[src/rtl/sram_arbiter_if.sv]
`default_nettype none
`timescale 1ns/1ps
// ============================================================================
// Module   : sram_arbiter_if
// Purpose  : Requester, SRAM and status signals around sram_arbiter.
// Revision : 1.0
// ============================================================================
interface sram_arbiter_if;
    logic        p0_req;
    logic        p0_we;
    logic [15:0] p0_addr;
    logic [15:0] p0_wdata;
    logic        p0_done;
    logic [15:0] p0_rdata;

    logic        p1_req;
    logic        p1_we;
    logic [15:0] p1_addr;
    logic [15:0] p1_wdata;
    logic        p1_done;
    logic [15:0] p1_rdata;

    logic [15:0] SRAM_address;
    logic [15:0] SRAM_wdata;
    logic        SRAM_write_en;
    logic [15:0] SRAM_read_data;

    logic [1:0]  grant;
    logic        busy;

    // Environment side: requesters plus the SRAM device.
    modport master (
        output p0_req, p0_we, p0_addr, p0_wdata,
        output p1_req, p1_we, p1_addr, p1_wdata,
        output SRAM_read_data,
        input  p0_done, p0_rdata, p1_done, p1_rdata,
        input  SRAM_address, SRAM_wdata, SRAM_write_en, grant, busy
    );

    // Arbiter side.
    modport slave (
        input  p0_req, p0_we, p0_addr, p0_wdata,
        input  p1_req, p1_we, p1_addr, p1_wdata,
        input  SRAM_read_data,
        output p0_done, p0_rdata, p1_done, p1_rdata,
        output SRAM_address, SRAM_wdata, SRAM_write_en, grant, busy
    );
endinterface
`default_nettype wire

[src/rtl/sram_arbiter.sv]
`default_nettype none
`timescale 1ns/1ps
// ============================================================================
// Module   : sram_arbiter
// Purpose  : Round-robin two-port sequencer for a single fixed-latency SRAM.
// Revision : 1.0
// ============================================================================
module sram_arbiter #(
    parameter int unsigned WAIT_CYCLES = 2,
    parameter logic [15:0] IDLE_ADDR   = 16'hFFFF
) (
    input  logic          clk,
    input  logic          reset,
    sram_arbiter_if.slave bus
);
    localparam logic [3:0] c_cnt_last = 4'(WAIT_CYCLES - 1);

    typedef enum logic [1:0] {
        S_IDLE = 2'd0,
        S_BUSY = 2'd1,
        S_DONE = 2'd2
    } state_t;

    state_t      state_q;
    logic [3:0]  cnt_q;
    logic        last_grant_q;
    logic [1:0]  grant_q;
    logic        busy_q;
    logic        p0_done_q;
    logic        p1_done_q;
    logic [15:0] p0_rdata_q;
    logic [15:0] p1_rdata_q;
    logic [15:0] sram_addr_q;
    logic [15:0] sram_wdata_q;
    logic        sram_we_q;

    logic        any_req_d;
    logic        sel_p1_d;
    logic        we_d;
    logic        null_d;
    logic [15:0] addr_d;
    logic [15:0] wdata_d;

    // Tie goes to whichever port was not served last.
    always_comb begin
        any_req_d = bus.p0_req | bus.p1_req;
        sel_p1_d  = bus.p1_req & (~bus.p0_req | ~last_grant_q);
        we_d      = sel_p1_d ? bus.p1_we    : bus.p0_we;
        addr_d    = sel_p1_d ? bus.p1_addr  : bus.p0_addr;
        wdata_d   = sel_p1_d ? bus.p1_wdata : bus.p0_wdata;
        null_d    = (addr_d == IDLE_ADDR);
    end

    always_ff @(posedge clk) begin
        if (reset) begin
            state_q      <= S_IDLE;
            cnt_q        <= 4'd0;
            last_grant_q <= 1'b1;
            grant_q      <= 2'b00;
            busy_q       <= 1'b0;
            p0_done_q    <= 1'b0;
            p1_done_q    <= 1'b0;
            p0_rdata_q   <= 16'hFFFF;
            p1_rdata_q   <= 16'hFFFF;
            sram_addr_q  <= IDLE_ADDR;
            sram_wdata_q <= 16'h0000;
            sram_we_q    <= 1'b0;
        end else begin
            p0_done_q <= 1'b0;
            p1_done_q <= 1'b0;
            case (state_q)
                S_IDLE: begin
                    if (any_req_d) begin
                        grant_q      <= sel_p1_d ? 2'b10 : 2'b01;
                        last_grant_q <= sel_p1_d;
                        busy_q       <= 1'b1;
                        cnt_q        <= 4'd0;
                        sram_wdata_q <= wdata_d;
                        if (null_d) begin
                            // Null access completes immediately without touching the SRAM.
                            state_q <= S_DONE;
                            if (sel_p1_d) begin
                                p1_done_q <= 1'b1;
                                if (!we_d) p1_rdata_q <= 16'hFFFF;
                            end else begin
                                p0_done_q <= 1'b1;
                                if (!we_d) p0_rdata_q <= 16'hFFFF;
                            end
                        end else begin
                            state_q     <= S_BUSY;
                            sram_addr_q <= addr_d;
                            sram_we_q   <= we_d;
                        end
                    end
                end
                S_BUSY: begin
                    cnt_q <= cnt_q + 4'd1;
                    if (cnt_q == c_cnt_last) begin
                        state_q     <= S_DONE;
                        sram_addr_q <= IDLE_ADDR;
                        sram_we_q   <= 1'b0;
                        if (grant_q[1]) begin
                            p1_done_q <= 1'b1;
                            if (!sram_we_q) p1_rdata_q <= bus.SRAM_read_data;
                        end else begin
                            p0_done_q <= 1'b1;
                            if (!sram_we_q) p0_rdata_q <= bus.SRAM_read_data;
                        end
                    end
                end
                S_DONE: begin
                    state_q <= S_IDLE;
                    grant_q <= 2'b00;
                    busy_q  <= 1'b0;
                end
                default: begin
                    state_q <= S_IDLE;
                end
            endcase
        end
    end

    assign bus.p0_done       = p0_done_q;
    assign bus.p1_done       = p1_done_q;
    assign bus.p0_rdata      = p0_rdata_q;
    assign bus.p1_rdata      = p1_rdata_q;
    assign bus.SRAM_address  = sram_addr_q;
    assign bus.SRAM_wdata    = sram_wdata_q;
    assign bus.SRAM_write_en = sram_we_q;
    assign bus.grant         = grant_q;
    assign bus.busy          = busy_q;
endmodule
`default_nettype wire

[src/flat_wrapper.sv]
// flat-port wrapper written by rule: the top's interface ports become plain ports
module sram_arbiter_flat 
#(
    parameter int unsigned WAIT_CYCLES = 2,
    parameter logic [15:0] IDLE_ADDR   = 16'hFFFF
)
  (clk, reset, bus_p0_req, bus_p0_we, bus_p0_addr, bus_p0_wdata, bus_p1_req, bus_p1_we, bus_p1_addr, bus_p1_wdata, bus_SRAM_read_data, bus_p0_done, bus_p0_rdata, bus_p1_done, bus_p1_rdata, bus_SRAM_address, bus_SRAM_wdata, bus_SRAM_write_en, bus_grant, bus_busy);
  sram_arbiter_if bus_i ();
  input  logic clk;
  input  logic reset;
  input wire logic [$bits(bus_i.p0_req)-1:0] bus_p0_req;
  input wire logic [$bits(bus_i.p0_we)-1:0] bus_p0_we;
  input wire logic [$bits(bus_i.p0_addr)-1:0] bus_p0_addr;
  input wire logic [$bits(bus_i.p0_wdata)-1:0] bus_p0_wdata;
  input wire logic [$bits(bus_i.p1_req)-1:0] bus_p1_req;
  input wire logic [$bits(bus_i.p1_we)-1:0] bus_p1_we;
  input wire logic [$bits(bus_i.p1_addr)-1:0] bus_p1_addr;
  input wire logic [$bits(bus_i.p1_wdata)-1:0] bus_p1_wdata;
  input wire logic [$bits(bus_i.SRAM_read_data)-1:0] bus_SRAM_read_data;
  output wire logic [$bits(bus_i.p0_done)-1:0] bus_p0_done;
  output wire logic [$bits(bus_i.p0_rdata)-1:0] bus_p0_rdata;
  output wire logic [$bits(bus_i.p1_done)-1:0] bus_p1_done;
  output wire logic [$bits(bus_i.p1_rdata)-1:0] bus_p1_rdata;
  output wire logic [$bits(bus_i.SRAM_address)-1:0] bus_SRAM_address;
  output wire logic [$bits(bus_i.SRAM_wdata)-1:0] bus_SRAM_wdata;
  output wire logic [$bits(bus_i.SRAM_write_en)-1:0] bus_SRAM_write_en;
  output wire logic [$bits(bus_i.grant)-1:0] bus_grant;
  output wire logic [$bits(bus_i.busy)-1:0] bus_busy;
  assign bus_i.p0_req = bus_p0_req;
  assign bus_i.p0_we = bus_p0_we;
  assign bus_i.p0_addr = bus_p0_addr;
  assign bus_i.p0_wdata = bus_p0_wdata;
  assign bus_i.p1_req = bus_p1_req;
  assign bus_i.p1_we = bus_p1_we;
  assign bus_i.p1_addr = bus_p1_addr;
  assign bus_i.p1_wdata = bus_p1_wdata;
  assign bus_i.SRAM_read_data = bus_SRAM_read_data;
  assign bus_p0_done = bus_i.p0_done;
  assign bus_p0_rdata = bus_i.p0_rdata;
  assign bus_p1_done = bus_i.p1_done;
  assign bus_p1_rdata = bus_i.p1_rdata;
  assign bus_SRAM_address = bus_i.SRAM_address;
  assign bus_SRAM_wdata = bus_i.SRAM_wdata;
  assign bus_SRAM_write_en = bus_i.SRAM_write_en;
  assign bus_grant = bus_i.grant;
  assign bus_busy = bus_i.busy;
  sram_arbiter #(.WAIT_CYCLES(WAIT_CYCLES), .IDLE_ADDR(IDLE_ADDR)) u_core (.clk(clk), .reset(reset), .bus(bus_i));
endmodule
[config.mk]
export PLATFORM = asap7
export DESIGN_NAME = sram_arbiter_flat
export DESIGN_NICKNAME = d
export VERILOG_FILES = /design/src/rtl/sram_arbiter_if.sv /design/src/rtl/sram_arbiter.sv /design/src/flat_wrapper.sv
export SDC_FILE = /design/constraint.sdc
export NUM_CORES = 1
export LEC_CHECK = 0
export BUFFER_PORTS_ARGS = -buffer_cell BUFx2_ASAP7_75t_R
export CAP_MARGIN = 30
export CORE_UTILIZATION = 52
export CORNER = BC
export DETAILED_ROUTE_END_ITERATION = 16
export PLACE_DENSITY_LB_ADDON = 0.15
export SKIP_CTS_REPAIR_TIMING = 1
export SLEW_MARGIN = 15
export SYNTH_ARGS = -nofsm -noshare
export SYNTH_HDL_FRONTEND = slang
export SYNTH_SLANG_ARGS = --single-unit
[constraint.sdc]
# times in ps, capacitances in fF
create_clock -name clk -period 230 [get_ports clk]
set_input_delay 34.5 -clock clk [delete_from_list [all_inputs] [get_ports clk]]
set_output_delay 34.5 -clock clk [all_outputs]
set_load 3 [all_outputs]
# Word level (Yosys, flattened, before mapping)
# Index checks and enable logic that the tools add are counted.
[classes]
add_sub_neg = 1
n_mul = 0
div = 0
n_lt_le_gt_ge = 0
eq_ne = 14
shifts = 0
muxes = 48
n_bitwise = 5
reduce_logical = 10
[ops]
columns = ["operator", "count"]
rows = [
  ["16-bit 2-to-1 mux", 17],
  ["16-bit one-hot mux with 2 select lines", 3],
  ["16-bit == test, second input constant", 1],
  ["8-bit AND reduction", 2],
  ["1-bit 2-to-1 mux", 15],
  ["2-bit 2-to-1 mux", 5],
  ["2-bit by 1-bit != test with 1-bit output, second input constant", 5],
  ["2-bit != test, second input constant", 5],
  ["1-bit one-hot mux with 2 select lines", 4],
  ["2-bit one-hot mux with 2 select lines", 2],
  ["4-bit one-hot mux with 2 select lines", 1],
  ["2-bit AND reduction", 4],
  ["4-bit by 1-bit adder with 4-bit output, second input constant", 1],
  ["4-bit by 1-bit == test with 1-bit output, second input constant", 1],
  ["4-bit 2-to-1 mux", 1],
  ["4-bit AND reduction", 1],
  ["2-bit nonzero test", 2],
  ["2-bit by 1-bit == test with 1-bit output, second input constant", 1],
  ["2-bit == test, second input constant", 1],
  ["2-bit zero test", 1],
  ["1-bit inverter", 2],
  ["1-bit bitwise OR", 2],
  ["1-bit bitwise AND", 1],
]
[totals]
ff_bits = 77
latch_bits = 0
ramBits = 0
mem_bits_ro = 0
in_bits = 86
out_inout_bits = 70
word_cells = 90
mem_count = 0

# Logic depth before layout (Yosys ltp)
# Gate-level depths: netlist of run 1.
[depth]
ltp_word = 9
ltp_mapped = 9
depth_no_buf = 6

# Worst setup path after synthesis of run 1
# Ideal clock, no wire load.
[synth_timing]
kind = "register -> register"
start = "register u_core.state_q[1]"
end = "register u_core.p1_rdata_q[10], in the netlist u_core.bus.p1_rdata[10]"
setup_ps = 15.0
t_arrival_ps = 197.4
required_ps = 215.0
path_slack_ps = 17.6
path_stages_with_launch = 10
path_buffers = 3
period_less_slack_ps = 212.4
cell_sequence = "DFFHQNx1 > BUFx6f > AND2x4 > OA211x2 > BUFx6f > AOI21x1 > AO21x2 > AOI21x1 > BUFx4f > OA21x2"
[synth_between]
elab_chain_len = 3
elab_cells_between_ends = 12
classes_between = "eq/ne (8); mux (1); reduce/logical (3)"
[synth_rtl]
columns = ["item", "line_no", "text"]
rows = [
  ["start, declared", "sram_arbiter.sv:24", "state_t state_q;"],
  ["start signal, assigned", "sram_arbiter.sv:56", "state_q <= S_IDLE;"],
  ["start signal, assigned", "sram_arbiter.sv:81", "state_q <= S_DONE;"],
  ["start signal, assigned", "sram_arbiter.sv:90", "state_q <= S_BUSY;"],
  ["2-bit by 1-bit == test with 1-bit output / 2-bit zero test (equally long branches)", "sram_arbiter.sv:71", "case (state_q)"],
  ["2-bit by 1-bit != test with 1-bit output (no line), or another cell as far along", "n/a", ""],
  ["8-bit AND reduction (no line)", "n/a", ""],
  ["end signal, assigned", "sram_arbiter.sv:104", "if (!sram_we_q) p1_rdata_q <= bus.SRAM_read_data;"],
  ["end, declared", "sram_arbiter.sv:32", "logic [15:0] p1_rdata_q;"],
]
# Several ways; a longest one is shown, not always the timed one.
# A chain may end at the register's enable or synchronous reset.

# Worst setup path after layout of run 1
[layout_timing]
start = "register u_core.last_grant_q"
end = "register u_core.p1_rdata_q[12], in the netlist u_core.bus.p1_rdata[12]"
[layout_between]
elab_chain_len = 7
elab_cells_between_ends = 10
classes_between = "eq/ne (4); mux (2); bitwise (3); reduce/logical (1)"
[layout_rtl]
columns = ["item", "line_no", "text"]
rows = [
  ["start, declared", "sram_arbiter.sv:26", "logic last_grant_q;"],
  ["start signal, assigned", "sram_arbiter.sv:75", "last_grant_q <= sel_p1_d;"],
  ["1-bit inverter *", "sram_arbiter.sv:47", "sel_p1_d = bus.p1_req & (~bus.p0_req | ~last_grant_q);"],
  ["1-bit bitwise OR *", "sram_arbiter.sv:47", ""],
  ["1-bit bitwise AND *", "sram_arbiter.sv:47", ""],
  ["16-bit 2-to-1 mux", "sram_arbiter.sv:49", "addr_d = sel_p1_d ? bus.p1_addr : bus.p0_addr;"],
  ["16-bit == test", "sram_arbiter.sv:51", "null_d = (addr_d == IDLE_ADDR);"],
  ["2-bit by 1-bit != test with 1-bit output (no line)", "n/a", ""],
  ["8-bit AND reduction (no line) *", "n/a", ""],
]
# Every way passes the cells marked *; elsewhere a longest branch is shown, timed or not.

==> impl_metrics.yaml, run 1 <==
pwr:
  ir_worst_vdd_mv: 7.46
  leakagePower_nw: 49.8
  power_density_nw_per_um2: 18100
clock_tree:
  cts_sinks: 77
  cts_made_buffers: 9
  clk_pin_slew_worst_paths_ps: 19
  root_buffer: "BUFx4"
  htreeDepth: 3
  clock_path_buffers: 2
  clk_latency_ps: 47
  cts_tree: "done"
synthesis:
  seq_area_frac_synth_pct: 36.8
  syn_inst: 501
  synth_top_area_share_pct: 36.8
  async_flop_share_pct: 0
  yosys_warnings: 1
  synth_ff_type: "DFFHQNx1"
  synth.ff_latch_count: 77
  synth.distinct_cells: 30
  avgSynthCellArea_um2: 0.122
  syn_area_um2: 61.1
  synth_top_area_cell: "DFFHQNx1"
  synth_area_leaders: "DFFHQNx1 (37%), OA21x2 (12%), OAI21x1 (6.5%)"
  synth_nets: 587
floorplan:
  coreArea_um2: 114
  die-area_um2: 165
  initial_core_util_pct: 53.7
  row_count: 39
  die_h_um: 12.8
  fp.dieW_um: 12.8
  pin_count: 156
status:
  status: "finished, final reports clean"
hold_path:
  holdPathStages: 3
  min_from: "bus_p1_wdata[15]"
  hp-class: "input port to flop"
grt:
  track_usage_pct: 10.2
  grt_pass1_wl_um: 2200
  grt_max_degree: 41
  grt_overflow: 0
  grt_pass1_vias: 4821
timing:
  period_minus_slack_ps: 214
  relSlewSlack_pct: 74.7
  fmax_mhz: 4670
  fin_crit_sh_pct: 93.2
  drv_slew: 0
  fin_setup_tns_ps: 0
  final_hold_viol_count: 0
  hold_ws_ps: 11.1
  finClkSkew_ps: 2.80
  worst_slew_pin_slew_ps: 81.0
  setup_violations: 0
  rsz0062_at_grt: "no"
setup_path:
  start_kind: "flop"
  reg2reg_depth: 7
  cp-end-kind: "flop"
  cp.required_ps: 270
  startpoint: "u_core.last_grant_q"
  critPathKind: "flop to flop"
  reg2reg_from: "u_core.last_grant_q"
  critPathArrivalTime_ps: 254
  cp_max_fo: 17
layout:
  mostFrequentLayoutCell: "BUFx2"
  area_growth_pct: 22.7
  diodes: 0
  final_layout_size_suffix_gt1_share_pct: 46.3
  layout.nets: 733
  final_util_pct: 65.9
  fin_cells: 730
  final_cell_mix: "BUFx2 (157), DFFHQNx1 (77), INVx1 (72)"
place:
  placed_cells_incl_taps: 714
  portBuffers: 155
  gp_congestion: 0.537
  hpwl_um: 1080
route:
  via_count: 4999
  wl_um: 1400
  wl_m3_um: 669
  drc_errors: 0
  drtIter0Drc: 106
  antenna_left: 0
  route.m4.wl_um: 155
  wire_per_inst_um: 1.92
  dr.pass1.iters: 3
  wl_m2_um: 491
  routed_via_density: 6.85
job:
  drv_cap: 0
## metrics by stage
| step | area, um^2 | worst slack [ps] | total power, W |
|---|---|---|---|
| 6_report | 74.9 | 15.7 | 0.00136 |
| 5_1_grt | 74.9 | 9.58 | 0.00139 |
| 4_1_cts | 74.9 | 18.0 | 0.00136 |
| 3_5_place_dp | 73.2 | 6.34 | 0.00103 |
| 3_3_place_gp | 73.2 | 9.93 | 0.00103 |
| 2_1_floorplan | 61.1 | 17.6 | 0.000933 |
## metal layers
| layer | global-route usage [%] | vias to the layer above | part of all wire, % |
|---|---|---|---|
| M1 | - | 2023 | - |
| M2 | 21.8 | 2532 | 35 |
| M3 | 19.9 | 346 | 48 |
| M4 | 3.93 | 98 | 11 |
| M5 | 4.56 | 0 | 6.1 |
| M6 | 0 | 0 | 0 |
| M7 | 0 | - | 0 |
## report_power, final
part / switching (W) / leakage [nW] / internal [W]
sequential: 0.0000297 / 10.8 / 0.000566
combinational: 0.000231 / 37.7 / 0.000189
clock: 0.000183 / 1.30 / 0.000160
## synthesized netlist by cell type, drive strengths merged (7+ instances only)
library cell,count
AND2,7
AO32,16
AO21,9
NAND2,37
NOR2,24
OR2,17
BUF,42
OA21,71
AND3,18
INV,76
AND4,9
OAI21,34
OR5,32
DFFHQN,77
AOI21,12
## state kept, by name, indices dropped and copies added (netlist names)
| register | count |
|---|---|
| u_core.bus.SRAM_write_en | 1 |
| u_core.bus.busy | 1 |
| u_core.bus.p0_rdata | 16 |
| u_core.bus.p1_done | 1 |
| u_core.bus.SRAM_address | 16 |
| u_core.bus.grant | 2 |
| u_core.bus.p1_rdata | 16 |
| u_core.bus.p0_done | 1 |
| u_core.last_grant_q | 1 |
| u_core.cnt_q | 4 |
| u_core.bus.SRAM_wdata | 16 |
| u_core.state_q | 2 |
## logic make-up after synthesis
group           synth area share (%)
compound gates                  27.6
buf+inv                         11.5
flops                           36.8
simple gates                    24.2
## cell type report
| cell class | count | area [um^2] |
|---|---|---|
| clock buffers | 14 | 1.53 |
| clock inverters | 2 | 0.175 |
| fillers | 638 | 38.8 |
| inverters | 76 | 3.40 |
| multi-input cells | 306 | 31.6 |
| flip-flops and latches | 77 | 22.5 |
| well taps | 78 | 2.27 |
| repair buffers | 177 | 13.5 |
## critical path, stage by stage, from the launching register on
cell and delay [ps]:
DFFHQNx1 46, BUFx3 22, OA211x2 26, AO211x2 19
AO21x2 32, AOI21x1 14, BUFx3 24, OA21x2 21
## path summary, 6_finish.rpt
path                            slack (ps)                     endpoint
worst max-delay path                    16      u_core.bus.p1_rdata[12]
worst min-delay path                    11    u_core.bus.SRAM_wdata[15]
worst max register to register          16      u_core.bus.p1_rdata[12]
worst min register to register          47  u_core.bus.SRAM_address[10]
No activity file was read; power rests on OpenSTA's default activity.
==> run 2: changes to the inputs <==
- ABC_AREA: not set -> 1
- CORE_UTILIZATION: 52 -> 54
==> impl_metrics.yaml, run 2 <==
setup_path:
  cp.required_ps: 269
  critPathKind: "flop to flop"
  reg2reg_depth: 14
  cp-end-kind: "flop"
  r2r_end: "u_core.bus.p1_rdata[7]"
  start_kind: "flop"
  critPathArrivalTime_ps: 292
  cp_max_fo: 9
  rrSetupSlack_ps: -23
  reg2reg_from: "u_core.last_grant_q"
synthesis:
  synth.distinct_cells: 28
  synth_ff_type: "DFFHQNx1"
  seq_area_frac_synth_pct: 30.7
  synth_comb_area_leader: "simple AND/OR/NAND/NOR gates"
  synth-simple-area-share_pct: 38.7
  synth_top_area_share_pct: 30.7
  synth_nets: 699
  synth_top_area_cell: "DFFHQNx1"
  synth_compound_area_share_pct: 18.8
  synthAdderAreaFrac_pct: 0
  synth_area_leaders: "DFFHQNx1 (31%), NAND2x1 (13%), AOI21x1 (8.4%)"
  synthTopCellsByCount: "INVx1 (113), NAND2x1 (113), DFFHQNx1 (77), AOI21x1 (53), NAND2x2 (35)"
  avgSynthCellArea_um2: 0.119
  syn_inst: 613
  async_flop_share_pct: 0
  synth.ff_latch_count: 77
  synth-xor-area-share_pct: 0
  yosys_warnings: 1
  syn_area_um2: 73.3
timing:
  worst_slew_pin_slew_ps: 111
  period_minus_slack_ps: 253
  setup_violations: 49
  rsz0062_at_grt: "yes"
  drv_slew: 0
  relSlewSlack_pct: 65.2
  fmax_mhz: 3950
  final_hold_viol_count: 0
  finClkSkew_ps: 3.14
  fin_crit_sh_pct: 110
  timing.final.ws_setup_ps: -22.9
layout:
  fin_cells: 892
  area_growth_pct: 25.3
  final_layout_size_suffix_gt1_share_pct: 40.8
  final_cell_mix: "BUFx2 (156), INVx1 (113), NAND2x1 (111)"
  mostFrequentLayoutCell: "BUFx2"
  layout.nets: 889
  nFillCells: 727
  diodes: 0
  final_util_pct: 69.7
grt:
  grt_overflow: 0
  track_usage_pct: 9.77
  grt_pass1_wl_um: 2330
  grt_pass1_vias: 5349
  grt_max_degree: 51
clock_tree:
  clk_latency_ps: 48
  clk_pin_slew_worst_paths_ps: 19
  htreeDepth: 3
  cts_made_buffers: 9
  root_buffer: "BUFx4"
  cts_tree: "done"
  cts_sinks: 77
  clock_path_buffers: 2
status:
  violations: "setup timing"
  status: "complete, but fails checks"
route:
  antenna_left: 0
  dr.pass1.iters: 4
  drc_errors: 0
  wire_per_inst_um: 1.57
  wl_um: 1400
  via_count: 5352
  drtIter0Drc: 72
  routed_via_density: 6.00
pwr:
  leakagePower_nw: 61.4
  power_w: 0.00175
  power_density_nw_per_um2: 19000
  ir_worst_vdd_mv: 6.57
floorplan:
  fp.dieW_um: 13.6
  die-area_um2: 186
  die_h_um: 13.6
  coreArea_um2: 132
  row_count: 42
  pin_count: 156
  initial_core_util_pct: 55.6
hold_path:
  hp-class: "input port to flop"
  min_from: "bus_p1_wdata[11]"
  worstHoldEndpoint: "u_core.bus.SRAM_wdata[11]"
  holdPathStages: 3
place:
  placed_cells_incl_taps: 875
  portBuffers: 155
  hpwl_um: 1170
  gp_congestion: 0.547
job:
  drv_cap: 0
## run 2: cell count changes after synthesis, moves of 21 or more
cell and delta:
AO21x1 +21, AOI21x1 +41, INVx1 +40, NAND2x1 +76, NAND2x2 +35, OA21x2 -70, OR5x1 -32
## run 2: per-layer routing
metal	vias to the layer above	wire [um]	GRT usage, %
M7	-	0	0
M6	0	0	0
M5	0	81	3.61
M4	90	147	4.20
M3	297	645	18.6
M2	2708	528	21.6
M1	2257	-	-
## run 2: metrics by stage
step / setup TNS (ps) / setup slack (ps) / cell area [um^2] / hold slack, ps
after floorplan: -472 / -14.9 / 73.6 / 34.1
after global placement: -1265 / -29.8 / 89.5 / 34.7
after detailed placement: -1396 / -33.4 / 89.5 / 35.0
after CTS: -1030 / -23.9 / 91.6 / 8.75
after global routing: -1453 / -32.6 / 91.8 / 7.30
final: -977 / -22.9 / 91.8 / 10.2
## run 2: cells by family after synthesis
group,Yosys count
buffers and inverters,151
and+or+nand+nor,262
AOI/OAI and AO/OA,123
DFF,77
## run 2: worst max path at each step
stage | startpoint | end | slack (ps) | cells past startpoint
global placement | bus_p0_req | u_core.bus.p0_rdata[5] | -30 | 14
finish | u_core.last_grant_q | u_core.bus.p1_rdata[7] | -23 | 14
CTS | u_core.last_grant_q | u_core.bus.SRAM_address[9] | -24 | 14
detailed placement | bus_p0_req | u_core.bus.p0_rdata[7] | -33 | 14
global route | u_core.last_grant_q | u_core.bus.SRAM_address[9] | -33 | 14
floorplan | u_core.last_grant_q | u_core.bus.SRAM_address[0] | -15 | 13
## run 2: area by class of cell
type                    instances  area [um^2]  share of cell area (%)
clock inverters                 3        0.262                   0.286
inverters                     117         5.18                    5.64
repair buffers                213         17.2                    18.8
flip-flops and latches         77         22.5                    24.5
clock buffers                  13         1.90                    2.06
well taps                      84         2.45                    2.67
multi-input cells             385         42.3                    46.1
## run 2: worst max-delay path: stages (launching register included)
cell	delay, ps
DFFHQNx1	43
INVx1	14
AOI21x1	17
BUFx3	25
NAND2x1	15
NAND2x1	11
NAND2x1	12
NOR2x1	11
NAND2x1	10
OAI21x1	15
BUFx6f	18
NAND3x2	10
BUFx6f	18
AOI21x1	9
NAND2x1	11
## run 2: power by group
part | switching (W) | total, W | internal, W
registers | 0.0000286 | 0.000626 | 0.000597
logic | 0.000418 | 0.000710 | 0.000292
clock network | 0.000189 | 0.000412 | 0.000223
total | 0.000635 | 0.00175 | 0.00111
==> run 3: changes to the inputs <==
- SETUP_SLACK_MARGIN: not set -> 10.0
==> impl_metrics.yaml, run 3 (same netlist as run 2, synthesis figures left out) <==
route:
  wire_per_inst_um: 1.60
  wl_um: 1430
  drtIter0Drc: 97
  routed_via_density: 5.99
  via_count: 5343
  drc_errors: 0
  antenna_left: 0
  dr.pass1.iters: 4
setup_path:
  rrSetupSlack_ps: -24
  cp.required_ps: 269
  r2r_end: "u_core.bus.p0_rdata[11]"
  crit_buf_inv: 3
  cp-end-kind: "flop"
  path_delay_family: "simple AND/OR/NAND/NOR gates"
  cpMostUsedCell: "NAND2x1"
  crit_slowest_cell: "DFFHQNx1"
  critical_path.endpoint: "u_core.bus.p0_rdata[11]"
  reg2reg_depth: 13
  cp.depth: 13
  cp_cell_sequence: "INVx1 -> AOI21x1 -> BUFx6f -> NAND2x1 -> NAND2x1 -> NAND2x1 -> NOR2x1 -> NAND2x1 -> OAI21x1 -> NAND3x2 -> BUFx6f -> AOI21x1 -> NAND2x2"
  critPathArrivalTime_ps: 292
  cp_max_fo: 13
  start_kind: "flop"
  critPathKind: "flop to flop"
  slowest_delay_ps: 43
  reg2reg_from: "u_core.last_grant_q"
  startpoint: "u_core.last_grant_q"
layout:
  seq_area_um2: 22.5
  diodes: 0
  layout.nets: 889
  mostFrequentLayoutCell: "BUFx2"
  final_layout_size_suffix_gt1_share_pct: 41.2
  area_growth_pct: 25.4
  multi_input_area_um2: 42.4
  final_cell_mix: "BUFx2 (156), INVx1 (112), NAND2x1 (110)"
  nFillCells: 726
timing:
  final_hold_viol_count: 0
  drv_slew: 0
  period_minus_slack_ps: 254
  rsz0062_at_grt: "yes"
  setup_violations: 49
  timing.final.ws_setup_ps: -23.6
  relSlewSlack_pct: 66.8
  finClkSkew_ps: 2.78
  fmax_mhz: 3940
  worst_slew_pin_slew_ps: 106
  hold_ws_ps: 11.1
  fin_crit_sh_pct: 110
floorplan:
  die-area_um2: 186
  initial_core_util_pct: 55.6
  fp.dieW_um: 13.6
  die_h_um: 13.6
  coreArea_um2: 132
  pin_count: 156
  row_count: 42
pwr:
  ir_worst_vdd_mv: 6.44
  leakagePower_nw: 61.5
  power_density_nw_per_um2: 18700
clock_tree:
  root_buffer: "BUFx4"
  cts_made_buffers: 9
  cts_tree: "done"
  cts_sinks: 77
  clock_path_buffers: 2
  htreeDepth: 3
  clk_latency_ps: 48
  clk_pin_slew_worst_paths_ps: 19
grt:
  grt_max_degree: 51
  grt_pass1_wl_um: 2330
  track_usage_pct: 9.75
  grt_pass1_vias: 5376
  grt_overflow: 0
place:
  hpwl_um: 1190
  dpl_worst_slack_ps: -26.8
  gp_congestion: 0.556
  portBuffers: 155
job:
  drv_cap: 0
status:
  violations: "setup timing"
  status: "complete, but fails checks"
hold_path:
  hp-class: "input port to flop"
==> run 3: layout make-up <==
type	instances	share of cell area, %
Multi-Input combinational cell	385	46.2
Sequential cell	77	24.4
Timing Repair Buffer	213	18.9
Inverter	117	5.65
Tap cell	84	2.67
Clock buffer	13	1.81
Clock inverter	3	0.318
==> run 3: power by group <==
group	switching (W)	internal, W
clock	0.000188	0.000187
combinational	0.000420	0.000293
sequential	0.0000294	0.000598
total	0.000637	0.00108
==> run 3: worst min-delay path by stage <==
stage / startpoint / to / slack [ps] / depth (start not counted)
3_5_place_dp: u_core.bus.SRAM_address[2] / u_core.bus.SRAM_address[2] / 35 / 1
3_3_place_gp: u_core.bus.SRAM_address[12] / u_core.bus.SRAM_address[12] / 35 / 1
6_report: bus_p1_wdata[0] / u_core.bus.SRAM_wdata[0] / 11 / 3
4_1_cts: bus_p1_wdata[11] / u_core.bus.SRAM_wdata[11] / 9 / 3
5_1_grt: bus_p1_wdata[11] / u_core.bus.SRAM_wdata[11] / 8 / 3
2_1_floorplan: u_core.bus.SRAM_address[0] / u_core.bus.SRAM_address[0] / 34 / 1
==> run 3: worst min-delay path: cells and delay by family <==
kind            cells  cell delay, ps
simple gates        1              14
compound gates      1              13
buf+inv             1              10
==> run 3: metrics by stage <==
step	utilization [%]	instances	TNS, ps	total power [W]	cell area, um^2
global route	69.8	892	-1287	0.00177	91.8
global placement	68.0	874	-1032	0.00135	89.5
detailed placement	68.0	874	-1156	0.00136	89.5
floorplan	-	613	-472	0.00118	73.6
finish	69.8	892	-872	0.00172	91.8
CTS	69.5	890	-741	0.00172	91.5
==> run 3: metal layers <==
metal	track usage (%)	routed length, um	vias up
M5	3.50	74	0
M2	20.0	511	2736
M6	0	0	0
M1	-	-	2258
M4	4.46	147	85
M7	0	0	-
M3	19.7	692	264
